File: config.mk
export PLATFORM = asap7
export DESIGN_NAME = spi_sclk_gen
export DESIGN_NICKNAME = d
export VERILOG_FILES = /design/src/rtl/spi_sclk_gen.sv
export SDC_FILE = /design/constraint.sdc
export NUM_CORES = 1
export LEC_CHECK = 0
export ABC_AREA = 1
export BUFFER_PORTS_ARGS = -buffer_cell BUFx2_ASAP7_75t_R
export CORE_AREA = 2 2 15.3 11.5
export CORNER = BC
export DETAILED_ROUTE_END_ITERATION = 10
export DIE_AREA = 0 0 17.3 13.5
export PLACE_DENSITY = 0.48
export SYNTH_ARGS = -nofsm -noshare
export SYNTH_HDL_FRONTEND = slang
export SYNTH_SLANG_ARGS = --single-unit
export TNS_END_PERCENT = 50
File: constraint.sdc
# times in ps, capacitances in fF
create_clock -name clk -period 200 [get_ports clk]
set_input_delay 30 -clock clk [delete_from_list [all_inputs] [get_ports clk]]
set_output_delay 30 -clock clk [all_outputs]
set_load 2 [all_outputs]
File: src/rtl/spi_sclk_gen.sv
// SPI serial-clock generator: programmable half period, all CPOL/CPHA modes,
// edge/sample/shift strobes and a bit counter with start/busy/done handshake.
module spi_sclk_gen #(
   parameter int DIV_W = 8,
   parameter int CNT_W = 5
) (
   input  logic             clk,
   input  logic             rst,
   input  logic             start,
   input  logic             cpol,
   input  logic             cpha,
   input  logic [DIV_W-1:0] div,
   input  logic [CNT_W-1:0] num_bits,
   output logic             sclk,
   output logic             leading_edge,
   output logic             trailing_edge,
   output logic             sample,
   output logic             shift,
   output logic [CNT_W-1:0] bit_idx,
   output logic             busy,
   output logic             done
);

   typedef enum logic {IDLE, RUN} state_t;

   state_t             state_q, state_d;
   logic               sclk_q, sclk_d;
   logic               lead_q, lead_d;
   logic               trail_q, trail_d;
   logic               done_q, done_d;
   logic               arm_q, arm_d;
   logic               cpol_q, cpol_d;
   logic               cpha_q, cpha_d;
   logic [DIV_W-1:0]   hc_q, hc_d;
   logic [DIV_W-1:0]   div_q, div_d;
   logic [CNT_W-1:0]   nb_q, nb_d;
   logic [CNT_W-1:0]   bit_q, bit_d;
   logic [CNT_W-1:0]   bit_nxt;

   assign bit_nxt = bit_q + 1'b1;

   always_ff @(posedge clk) begin
      if (rst) begin
         state_q <= IDLE;
         sclk_q  <= 1'b0;
         lead_q  <= 1'b0;
         trail_q <= 1'b0;
         done_q  <= 1'b0;
         arm_q   <= 1'b0;
         cpol_q  <= 1'b0;
         cpha_q  <= 1'b0;
         hc_q    <= '0;
         div_q   <= '0;
         nb_q    <= '0;
         bit_q   <= '0;
      end else begin
         state_q <= state_d;
         sclk_q  <= sclk_d;
         lead_q  <= lead_d;
         trail_q <= trail_d;
         done_q  <= done_d;
         arm_q   <= arm_d;
         cpol_q  <= cpol_d;
         cpha_q  <= cpha_d;
         hc_q    <= hc_d;
         div_q   <= div_d;
         nb_q    <= nb_d;
         bit_q   <= bit_d;
      end
   end

   always_comb begin
      state_d = state_q;
      sclk_d  = sclk_q;
      lead_d  = 1'b0;
      trail_d = 1'b0;
      done_d  = 1'b0;
      arm_d   = arm_q;
      cpol_d  = cpol_q;
      cpha_d  = cpha_q;
      hc_d    = hc_q;
      div_d   = div_q;
      nb_d    = nb_q;
      bit_d   = bit_q;
      unique case (state_q)
         IDLE: begin
            sclk_d = cpol;
            if (start && (num_bits != '0)) begin
               state_d = RUN;
               cpol_d  = cpol;
               cpha_d  = cpha;
               div_d   = div;
               nb_d    = num_bits;
               hc_d    = '0;
               bit_d   = '0;
               arm_d   = 1'b1;
            end
         end
         RUN: begin
            // One settling cycle after acceptance before the half-period count starts
            if (arm_q) begin
               arm_d = 1'b0;
            end else if (hc_q == div_q) begin
               hc_d   = '0;
               sclk_d = ~sclk_q;
               if (sclk_q == cpol_q) begin
                  lead_d = 1'b1;
               end else begin
                  trail_d = 1'b1;
                  bit_d   = bit_nxt;
                  if (bit_nxt == nb_q) begin
                     done_d  = 1'b1;
                     state_d = IDLE;
                  end
               end
            end else begin
               hc_d = hc_q + 1'b1;
            end
         end
         default: state_d = IDLE;
      endcase
   end

   assign sclk          = sclk_q;
   assign leading_edge  = lead_q;
   assign trailing_edge = trail_q;
   assign sample        = cpha_q ? trail_q : lead_q;
   assign shift         = cpha_q ? lead_q : trail_q;
   assign bit_idx       = bit_q;
   assign busy          = (state_q == RUN);
   assign done          = done_q;

endmodule

**After elaboration in Yosys (flattened, before gate mapping)**

Index checks and enable logic that the tools add are counted.

- Input bits: 18
- Logic and storage cells: 57
- Output and inout bits: 12
- Register bits: 34

- $add $sub $neg: 2
- Multiplexer cells: 25
- Equality and inequality tests: 7
- Reductions and logical operators: 8
- Bitwise logic cells: 3

Operators with widths:

| kind | number |
|---|---|
| $mux W8 | 3 |
| $mux W5 | 4 |
| $pmux W8 S2 | 1 |
| $mux W1 | 13 |
| $pmux W5 S2 | 1 |
| $add A8 B1 Y8 const B | 1 |
| $eq A8 B8 Y1 | 1 |
| $ne A2 B2 Y1 const B | 3 |
| $pmux W1 S2 | 3 |
| $reduce_and A2 Y1 | 3 |
| $add A5 B1 Y5 const B | 1 |
| $eq A5 B5 Y1 | 1 |
| $reduce_bool A5 Y1 | 1 |
| $reduce_or A5 Y1 | 1 |
| $reduce_and A4 Y1 | 1 |
| $reduce_or A4 Y1 | 1 |
| $not A1 Y1 | 3 |
| $ne A2 B1 Y1 const B | 1 |
| $eq A1 B1 Y1 | 1 |
| $logic_and A1 B1 Y1 | 1 |

**Depth between registers and ports, before layout**

Gate-level depths: netlist (run 1).

- Depth in word-level cells: 7
- Mapped depth: 9

**Worst setup path after synthesis (run 1)**

OpenSTA, ideal clock, no wires.

- Kind: register -> register
- From: reg hc_q[2]
- To: reg bit_q[0], in the netlist bit_idx[0]
- Period minus slack after synthesis: 172.5 ps
- Arrival time: 157.2 ps
- Required time: 184.7 ps
- Slack: 27.5 ps
- Cell stages (with the launch flop): 8
- Path buffers: 0
- Cells stage by stage: DFFHQNx1 XOR2x2 NOR2x2 NAND2x2 NOR3x2 NOR2x2 NOR2x1 NOR2x1

- Longest elaborated chain between the ends: 3

RTL lines:

| item | line | source |
|---|---|---|
| from (decl) | 34 | `logic [DIV_W-1:0] hc_q, hc_d;` |
| from (signal assigned) | 52 | `hc_q <= '0;` |
| from (signal assigned) | 65 | `hc_q <= hc_d;` |
| $eq A8 B8 Y1 | 103 | `end else if (hc_q == div_q) begin` |
| $ne A2 B1 Y1 (no source line) | - |  |
| $reduce_and A4 Y1 (no source line) | - |  |
| to (signal assigned) | 68 | `bit_q <= bit_d;` |
| to (decl) | 37 | `logic [CNT_W-1:0] bit_q, bit_d;` |

Every way passes these cells.
A chain may end at the register's enable or synchronous reset.

**Worst setup path in the final report (run 1)**

- From: reg bit_q[0], in the netlist bit_idx[0]
- To: reg state_q, in the netlist busy

- Longest elaborated chain between the ends: 7

RTL lines:

| item | line | source |
|---|---|---|
| $add A5 B1 Y5 | 40 | `assign bit_nxt = bit_q + 1'b1;` |
| $eq A5 B5 Y1 | 111 | `if (bit_nxt == nb_q) begin` |
| $mux W1 | 111 |  |
| $mux W1 | 106 | `if (sclk_q == cpol_q) begin` |
| $mux W1 | 103 |  |
| $mux W1 | 101 | `if (arm_q) begin` |
| $pmux W1 S2 | 85 | `unique case (state_q)` |
| to (signal assigned) | 57 | `state_q <= state_d;` |
| to (decl) | 26 | `state_t state_q, state_d;` |

Every way passes these cells.

==> summary.txt, run 1 <==
Clocking
  • CTS buffer count: 5
  • Sinks on Clock Net: 34
  • Clock buffer depth: 2
  • Setup bufs post-CTS: 0
  • Clock root cell: BUFx4
  • CTS tree: done
  • # resized after CTS: 0
  • Hold-fix buffers, CTS: 0
  • H-tree levels: 2
  • CTS clk-pin slew, worst paths: ~16 ps
  • Clk Latency, worst-skew pair: 42 ps

Cells and area
  • Area growth syn-to-layout: 16.0%
  • Diodes inserted: 0
  • Nets@finish: 271
  • Area of the multi-input gates: 16.8 µm²
  • Fillers: between 500 and 600
  • Register Area: approximately 10 µm²
  • Fraction of layout cells with a size suffix above 1: 37.4%
  • Fin cells: approximately 320

Synthesis
  • Async set or reset register ratio after synthesis: 0%
  • Cell area after synthesis: just under 30 µm²
  • Synth warnings: 1
  • Cells after Synth: 219
  • Seq cells post-synth: 34
  • Area leader, netlist: DFFHQNx1
  • Most common flop cell mapped by yosys: DFFHQNx1
  • Distinct cells, synth: 28
  • Syn Nets: 237
  • Top cell type's share of synthesized area: 34.2%
  • Register area share after synthesis: 34.2%
  • Area contributors post-synth: DFFHQNx1, NAND2x1, XOR2x2
  • Synthesized area per cell: around 0.13 µm²

Power
  • VDD IR max: between 0.003 and 0.004 V
  • Total Power Consumption: 0.000611 W
  • Lkg Pwr: 19.8 nW
  • Pwr Density: 18200 nW/µm²

Setup path
  • Arrival time of the worst setup path: 218 ps
  • Crit path max fanout: 6
  • Reg-to-reg startpoint: bit_idx[0]$_SDFFE_PP0P_
  • Crit end category: flip-flop
  • WP data required: between 200 and 250 ps
  • WS Path Type: reg2reg
  • Startpoint Class: flip-flop
  • Worst Setup SP: bit_idx[0]$_SDFFE_PP0P_

Floorplanning
  • Die ar.: 234 µm²
  • Die Height: 13.5 µm
  • Std cell rows: 34
  • Boundary Pins: 30
  • Die width: 17.3 µm
  • Starting Density: 23.9%
  • Core ar.: 121 µm²

Placement
  • IO buf count: 29
  • Global placer's final weighted congestion: 0.539
  • Dpl cells: 314
  • Final HPWL DP: 453 µm
  • Dpl ws: about 13 ps

STA
  • Tightest Pin Transition: slightly below 90 ps
  • Final setup viols: 0
  • Final Max Slew Viols: 0
  • Worst clock skew: 2.64 ps
  • Relative max-transition margin: roughly 73%
  • Final Cycle Share: 92.6%
  • Worst-case hold slack: roughly 4.6 ps
  • Hold Vio Cnt, Final: 0
  • F_max: 5400 MHz
  • Setup TNS: 0 ps
  • RSZ-0062 raised after global routing: false
  • Fin worst setup slack: 14.8 ps
  • Crit path time final: 185 ps

Route
  • Antenna Violating Nets Remaining: 0
  • Iter 0 DRT Violations: 24
  • Avg WL per Cell: about 1.7 µm
  • DR pass1 iterations: 2
  • Total wire length: 560 µm
  • DRC: 0
  • Vias: 1780
  • DR vias/cell: around 5.5

Global route
  • Global Route Usage Sum: 3.04%
  • First-pass GRT wire length: around 900 µm
  • Grt ovf: 0
  • Vias in the first global route: 1784
  • Largest net degree at the start of global routing: 25

Run status
  • Status: finished, final reports clean

Worst hold path
  • Hold Path Origin: num_bits[4]
  • Worst Hold Class: in2reg

Flow run
  • Max-cap violations: 0
-- registers in the layout, summed over array words and instances (netlist names) --
signal	count
div_q	8
nb_q	5
trailing_edge	1
cpha_q	1
sclk	1
arm_q	1
hc_q	8
cpol_q	1
done	1
bit_idx	5
leading_edge	1
busy	1
-- cells in the final DEF (no fill, tap or decap), types with 5 or more instances in the layout --
cell and n:
XOR2x2 13, BUFx2 30, OA211x2 11, NOR2x1 22
DFFHQNx1 34, NAND2x1 33, BUFx4 5, OA21x2 9
NAND3x1 5, NOR2x2 7, OAI21x1 7, INVx1 31
AO21x1 6, AOI21x1 9
-- Yosys cell counts, types with 2 or more instances --
cell	n
NOR3x2	2
AO21x1	6
AOI211x1	3
OA211x2	11
BUFx2	2
INVx2	2
XOR2x2	13
XOR2x1	2
NAND2x1	33
NOR2x2	7
AND2x2	3
NAND3x1	5
OA21x2	9
OAI21x1	7
NAND2x2	4
NOR3x1	4
NOR2x1	22
AND3x1	2
DFFHQNx1	34
AOI21x1	9
INVx1	31
BUFx3	2
-- kinds of logic (layout without fill, tap and decap cells) --
group                  count (synthesis)  after routing  share of synthesized area, %
AND/OR/NAND/NOR                       84             84                          31.3
AO/OA/AOI/OAI                         45             45                          17.6
flip-flops                            34             34                          34.2
XOR/XNOR                              16             16                          8.95
buffers and inverters                 40             75                          7.94
-- routing by layer --
layer	global-route usage [%]	routed length, µm	vias up
M2	7.18	267	939
M5	1.35	28	0
M7	0	0	-
M4	1.48	41	24
M1	-	-	752
M6	0	0	0
M3	5.00	222	65
-- final timing paths --
check	to	slack, ps	cells after the start
worst max-delay path	busy$_SDFF_PP0_	15	8
worst min-delay path	nb_q[4]$_SDFFE_PP0P_	5	2
worst max register to register	busy$_SDFF_PP0_	15	8
worst min register to register	cpol_q$_SDFFE_PP0P_	39	1
-- stage by stage --
stage	instance area (µm²)	utilization, %
6_report	33.7	27.7
5_1_grt	33.7	27.7
4_1_cts	33.7	27.7
3_5_place_dp	32.7	26.9
3_3_place_gp	32.7	26.9
2_1_floorplan	29.0	-
-- power by group --
group	total (W)	switching, W	leakage (nW)	internal, W
logic	0.000126	0.0000702	13.5	0.0000559
registers	0.000284	0.0000122	5.53	0.000272
clock network	0.000201	0.0000888	0.739	0.000112
-- critical path: stages (launching register included) --
cell	delay [ps]
DFFHQNx1	62
NOR2x1	18
NAND2x1	23
NOR2x1	18
OAI21x1	12
NAND2x1	11
INVx1	9
NOR2x1	11
AOI21x1	10
-- layout make-up --
type,count,share of cell area (%)
Multi-Input combinational cell,145,49.9
Sequential cell,34,29.5
Timing Repair Buffer,33,7.32
Tap cell,68,5.89
Inverter,34,4.68
Clock buffer,8,2.77
Note: power is estimated with default switching activity, not from simulation.
==> inputs of run 2 (changes only) <==
==> constraint.sdc (replaced) <==
# times in ps, capacitances in fF
create_clock -name clk -period 205 [get_ports clk]
set_input_delay 30.75 -clock clk [delete_from_list [all_inputs] [get_ports clk]]
set_output_delay 30.75 -clock clk [all_outputs]
set_load 2 [all_outputs]
==> summary.txt, run 2 (synthesized netlist as in run 1, its figures left out) <==
Setup path
  • R2R depth: 6
  • Reg2Reg Setup Slack: 24 ps
  • Crit end category: primary output
  • Reg-to-reg startpoint: bit_idx[1]$_SDFFE_PP0P_
  • Critical-path top delay cell: DFFHQNx1
  • Crit path max fanout: 6
  • WP data required: 174 ps
  • Worst r2r dst: busy$_SDFF_PP0_
  • Arrival time of the worst setup path: 154 ps
  • WS Path Type: reg2out
  • Startpoint Class: flip-flop
  • Highest cell delay on the worst timing path: 60 ps
  • CP Cell Sequence: BUFx3 > INVx1 > BUFx2

Run status
  • Status: finished, final reports clean

Cells and area
  • Nets@finish: 272
  • Fraction of layout cells with a size suffix above 1: 37.4%
  • Most frequent cells in the layout: DFFHQNx1, NAND2x1, INVx1
  • Diodes inserted: 0
  • Layout Utilization: between 20% and 30%
  • Commonest non-fill, non-tap cell in the layout: DFFHQNx1
  • Regs by FF count: div_q (8), hc_q (8)
  • Area growth syn-to-layout: 15.5%

STA
  • Fin worst setup slack: 19.8 ps
  • Hold Vio Cnt, Final: 0
  • F_max: around 5400 MHz
  • Worst clock skew: between 2 and 3 ps
  • Crit path time final: approximately 190 ps
  • Relative max-transition margin: 72.1%
  • RSZ-0062 raised after global routing: false
  • Final Max Slew Viols: 0
  • Setup TNS: 0 ps
  • Final setup viols: 0
  • Final Cycle Share: 90.3%
  • Tightest Pin Transition: approximately 90 ps

Power
  • Net load switching power: 0.000168 W
  • Pwr Density: 16800 nW/µm²
  • Gate power share: approximately 22%
  • Pint: 0.000394 W
  • Lkg Pwr: 19.7 nW
  • Register share of total power: about half
  • Switching share of power: around 30%
  • Clock power share: 28.6%
  • VDD IR max: 0.00304 V
  • Total Power Consumption: 0.000562 W

Route
  • DR pass1 iterations: 2
  • Iter 0 DRT Violations: 52
  • Antenna Violating Nets Remaining: 0
  • Avg WL per Cell: roughly 1.7 µm
  • Vias: around 1800
  • DR vias/cell: roughly 5.5
  • Total wire length: 554 µm
  • DRC: 0

Worst hold path
  • Hold Path Stages: 2
  • Worst Hold Class: in2reg
  • WHS Endpoint: nb_q[3]$_SDFFE_PP0P_
  • Hold Path Origin: num_bits[3]

Floorplanning
  • Starting Density: 23.9%
  • Die width: around 17 µm
  • Std cell rows: 34
  • Die Height: 13.5 µm
  • Die ar.: 234 µm²
  • Core ar.: roughly 120 µm²
  • Boundary Pins: 30

Global route
  • Grt ovf: 0
  • Largest net degree at the start of global routing: 25
  • Vias in the first global route: approximately 1700
  • First-pass GRT wire length: 879 µm
  • Global Route Usage Sum: 3.01%

Placement
  • IO buf count: 29
  • Final HPWL DP: approximately 440 µm
  • Global placer's final weighted congestion: 0.517
  • Dpl ws: 21.2 ps

Clocking
  • Clock buffer depth: 2
  • CTS clk-pin slew, worst paths: 18 ps
  • Hold-fix buffers, CTS: 0
  • Setup bufs post-CTS: 0
  • H-tree levels: 2
  • CTS tree: done
  • Clk Latency, worst-skew pair: 42 ps
  • CTS buffer count: 5
  • # resized after CTS: 0
  • Sinks on Clock Net: 34
  • Clock root cell: BUFx4

Flow run
  • Max-cap violations: 0
## run 2: cell types whose count changed in the layout (fill, tap and decap cells not counted), sizes merged
cell	before	now
INV	34	35
BUF	41	40
## run 2: layer usage
layer / GRT usage, % / wire length, µm / up-vias / share of wire, %
M7: 0 / 0 / - / 0
M6: 0 / 0 / 0 / 0
M5: 1.55 / 34 / 0 / 6.1
M4: 1.26 / 30 / 28 / 5.4
M3: 4.63 / 213 / 45 / 38
M2: 7.44 / 276 / 935 / 50
M1: - / - / 755 / -
## run 2: power by group through the flow
stage / Combinational (W) / Clock [W] / Sequential, W
global route: 0.000131 / 0.000172 / 0.000278
CTS: 0.000125 / 0.000165 / 0.000278
global placement: 0.000125 / 0 / 0.000286
finish: 0.000124 / 0.000161 / 0.000277
detailed placement: 0.000125 / 0 / 0.000286
floorplan: 0.000107 / 0 / 0.000285
## run 2: layout make-up
| class | count | area (µm²) |
|---|---|---|
| Tap cell | 68 | 1.98 |
| Clock inverter | 1 | 0.0729 |
| Timing Repair Buffer | 34 | 2.55 |
| Clock buffer | 6 | 0.627 |
| Fill cell | 562 | 87.9 |
| Inverter | 34 | 1.57 |
| Multi-Input combinational cell | 145 | 16.8 |
| Sequential cell | 34 | 9.91 |
## run 2: through the flow
stage / std cells / hold WS [ps] / area [µm²]
finish: 322 / 3.30 / 33.5
global route: 322 / 1.78 / 33.5
CTS: 322 / 3.04 / 33.5
detailed placement: 315 / 39.0 / 32.8
global placement: 315 / 38.5 / 32.8
floorplan: 219 / 35.6 / 29.0
## run 2: worst max-delay path: cells and delay by family (launching register included)
family                 cells  cell delay [ps]
flip-flops                 1               60
buffers and inverters      3               53
## run 2: worst max path at each step
stage,from,endpoint,slack (ps),depth (start not counted)
6_report,bit_idx[0]$_SDFFE_PP0P_,bit_idx[0],20,3
5_1_grt,bit_idx[0]$_SDFFE_PP0P_,bit_idx[0],13,3
4_1_cts,bit_idx[0]$_SDFFE_PP0P_,bit_idx[0],17,3
3_5_place_dp,bit_idx[0]$_SDFFE_PP0P_,busy$_SDFF_PP0_,21,8
3_3_place_gp,bit_idx[0]$_SDFFE_PP0P_,busy$_SDFF_PP0_,22,8
2_1_floorplan,hc_q[2]$_SDFFE_PP0P_,bit_idx[0]$_SDFFE_PP0P_,32,7
==> inputs of run 3 (changes only) <==
--- a/config.mk
+++ b/config.mk
@@ -5,12 +5,12 @@
 export SDC_FILE = /design/constraint.sdc
 export NUM_CORES = 1
 export LEC_CHECK = 0
-export ABC_AREA = 1
 export BUFFER_PORTS_ARGS = -buffer_cell BUFx2_ASAP7_75t_R
-export CORE_AREA = 2 2 15.3 11.5
+export CORE_AREA = 2 2 15.1 11.4
 export CORNER = BC
 export DETAILED_ROUTE_END_ITERATION = 10
-export DIE_AREA = 0 0 17.3 13.5
+export DIE_AREA = 0 0 17.1 13.4
+export GPL_TIMING_DRIVEN = 0
 export PLACE_DENSITY = 0.48
 export SYNTH_ARGS = -nofsm -noshare
 export SYNTH_HDL_FRONTEND = slang
==> summary.txt, run 3 <==
Run status
  • Status: finished, final reports clean

Clocking
  • CTS clk-pin slew, worst paths: 16 ps
  • Hold-fix buffers, CTS: 0
  • Clock root cell: BUFx4
  • Clock buffer depth: 2
  • CTS buffer count: 5
  • Clk Latency, worst-skew pair: roughly 41 ps
  • # resized after CTS: 0
  • CTS tree: done
  • Setup bufs post-CTS: 0
  • H-tree levels: 2
  • Sinks on Clock Net: 34

STA
  • Final Cycle Share: a little over nine tenths
  • Crit path time final: 198 ps
  • Tightest Pin Transition: 63.3 ps
  • Worst clock skew: between 2 and 2.5 ps
  • F_max: 5050 MHz
  • Final Max Slew Viols: 0
  • Worst-case hold slack: 2.26 ps
  • RSZ-0062 raised after global routing: false
  • Setup TNS: 0 ps
  • Relative max-transition margin: 80.2%
  • Hold Vio Cnt, Final: 0
  • Final setup viols: 0

Setup path
  • Reg-to-reg startpoint: hc_q[2]$_SDFFE_PP0P_
  • Most used cell, CP: AND4x1
  • Highest cell delay on the worst timing path: between 50 and 60 ps
  • R2R depth: 5
  • Crit path max fanout: 8
  • Startpoint Class: flip-flop
  • Reg2Reg Setup Slack: 7 ps
  • WP data required: 239 ps
  • Crit end category: flip-flop
  • WS Path Type: reg2reg
  • Arrival time of the worst setup path: 232 ps
  • Worst r2r dst: bit_idx[4]$_SDFFE_PP0P_
  • CP Cell Sequence: XNOR2x2 > AND4x1 > AND5x2 > AND4x1 > AO21x1
  • Crit path max-delay family: simple AND/OR/NAND/NOR gates
  • CP bufs+invs: 0
  • Critical-path top delay cell: DFFHQNx1

Power
  • Lkg Pwr: 21.0 nW
  • Pint: about 0.00040 W
  • Register share of total power: 49.8%
  • Gate power share: between 20% and 30%
  • Net load switching power: 0.000158 W
  • Pwr Density: 17100 nW/µm²
  • VDD IR max: 0.00332 V
  • Clock power share: 27.4%
  • Switching share of power: 28.1%

Synthesis
  • Distinct cells, synth: 35
  • Cells after Synth: between 200 and 250
  • Async set or reset register ratio after synthesis: 0%
  • Commonest cells post-synth: DFFHQNx1, NAND2x1, AO21x1, INVx1, OA211x2
  • Area leader, netlist: DFFHQNx1
  • Register area share after synthesis: 35.2%
  • Synth warnings: 1
  • Syn Nets: 232
  • Most common flop cell mapped by yosys: DFFHQNx1
  • Top cell type's share of synthesized area: a little over a third
  • Seq cells post-synth: 34
  • Area contributors post-synth: DFFHQNx1, NAND2x1, OA211x2
  • Most numerous cell in the Yosys netlist: DFFHQNx1
  • Cell area after synthesis: about 28 µm²
  • Synthesized area per cell: 0.132 µm²

Cells and area
  • Diodes inserted: 0
  • Regs by FF count: div_q (8), hc_q (8)
  • Register Area: 9.91 µm²
  • Most frequent cells in the layout: BUFx2, DFFHQNx1, NAND2x1
  • Area growth syn-to-layout: 16.6%
  • Fraction of layout cells with a size suffix above 1: 39.4%
  • Nets@finish: 267
  • Area of the multi-input gates: 16.4 µm²
  • Fillers: 563

Worst hold path
  • Hold Path Origin: rst
  • Hold Path Stages: 2
  • WHS Endpoint: hc_q[0]$_SDFFE_PP0P_
  • Worst Hold Class: in2reg

Route
  • Iter 0 DRT Violations: 36
  • Total wire length: 639 µm
  • Vias: 2044
  • Antenna Violating Nets Remaining: 0
  • DR vias/cell: about 6.4
  • DRC: 0
  • Avg WL per Cell: 2.02 µm
  • DR pass1 iterations: 2

Floorplanning
  • Std cell rows: 34
  • Starting Density: between 20% and 30%
  • Core ar.: 119 µm²
  • Die Height: 13.4 µm
  • Boundary Pins: 30
  • Die ar.: roughly 230 µm²
  • Die width: between 15 and 20 µm

Global route
  • Grt ovf: 0
  • First-pass GRT wire length: a little under 1000 µm
  • Largest net degree at the start of global routing: 11
  • Vias in the first global route: 1877
  • Global Route Usage Sum: around 3.4%

Flow run
  • Max-cap violations: 0

Placement
  • Final HPWL DP: about 500 µm
  • Global placer's final weighted congestion: 0.525
  • IO buf count: 28
run 3: changes by cell type after synthesis, sizes merged, moves of 7 or more:
cell / before / now
AND3: 2 / 11
AO21: 6 / 22
INV: 34 / 22
NAND2: 37 / 26
NOR2: 29 / 1
OA211: 11 / 18
OR3: 0 / 12
OR4: 0 / 9
XNOR2: 1 / 10
run 3: cell families after synthesis:
| kind of cell | count (synthesis) | share of synthesized area, % |
|---|---|---|
| compound gates | 53 | 20.2 |
| xor+xnor | 20 | 11.5 |
| buf+inv | 31 | 6.67 |
| simple gates | 76 | 26.5 |
| flops | 34 | 35.2 |
run 3: metal layers:
layer,GRT usage [%],routed length [µm],vias to the layer above
M7,0,0,-
M6,0,0,0
M5,0.819,16,0
M4,1.95,59,15
M3,4.87,232,87
M2,9.11,331,1128
M1,-,-,814
run 3: power groups by stage:
stage,combinational [W],sequential (W),clock [W]
after floorplan,0.000106,0.000287,0
after global placement,0.000128,0.000289,0
after detailed placement,0.000128,0.000289,0
after CTS,0.000129,0.000281,0.000157
after global routing,0.000135,0.000281,0.000166
final,0.000128,0.000280,0.000154
run 3: stage by stage:
stage          area, µm²  setup WS (ps)  util [%]  power [W]  std cells
2_1_floorplan       28.2           17.0         -   0.000393        214
3_3_place_gp        32.2         -0.166      27.0   0.000417        310
3_5_place_dp        32.2          0.261      27.0   0.000417        310
4_1_cts             32.9           8.30      27.5   0.000566        317
5_1_grt             32.9           2.16      27.5   0.000582        317
6_report            32.9           7.01      27.5   0.000563        317
run 3: worst register-to-register path, stage by stage, from the launching register on:
cell	delay (ps)
DFFHQNx1	54
XNOR2x2	28
AND4x1	31
AND5x2	39
AND4x1	26
AO21x1	12
run 3: area by class of cell:
cell class | count | area share (%)
Multi-Input combinational cell | 149 | 49.9
Sequential cell | 34 | 30.2
Timing Repair Buffer | 28 | 6.21
Tap cell | 68 | 6.03
Inverter | 22 | 2.97
Buffer | 9 | 2.75
Clock buffer | 7 | 2.00
run 3: worst max-delay path by stage:
| stage | end | start | cells past startpoint |
|---|---|---|---|
| after floorplan | bit_idx[4]$_SDFFE_PP0P_ | hc_q[2]$_SDFFE_PP0P_ | 5 |
| after detailed placement | hc_q[5]$_SDFFE_PP0P_ | num_bits[0] | 7 |
| after global routing | bit_idx[4]$_SDFFE_PP0P_ | hc_q[4]$_SDFFE_PP0P_ | 5 |
| after CTS | bit_idx[4]$_SDFFE_PP0P_ | hc_q[2]$_SDFFE_PP0P_ | 5 |
| after global placement | hc_q[5]$_SDFFE_PP0P_ | num_bits[0] | 7 |
| final | bit_idx[4]$_SDFFE_PP0P_ | hc_q[2]$_SDFFE_PP0P_ | 5 |
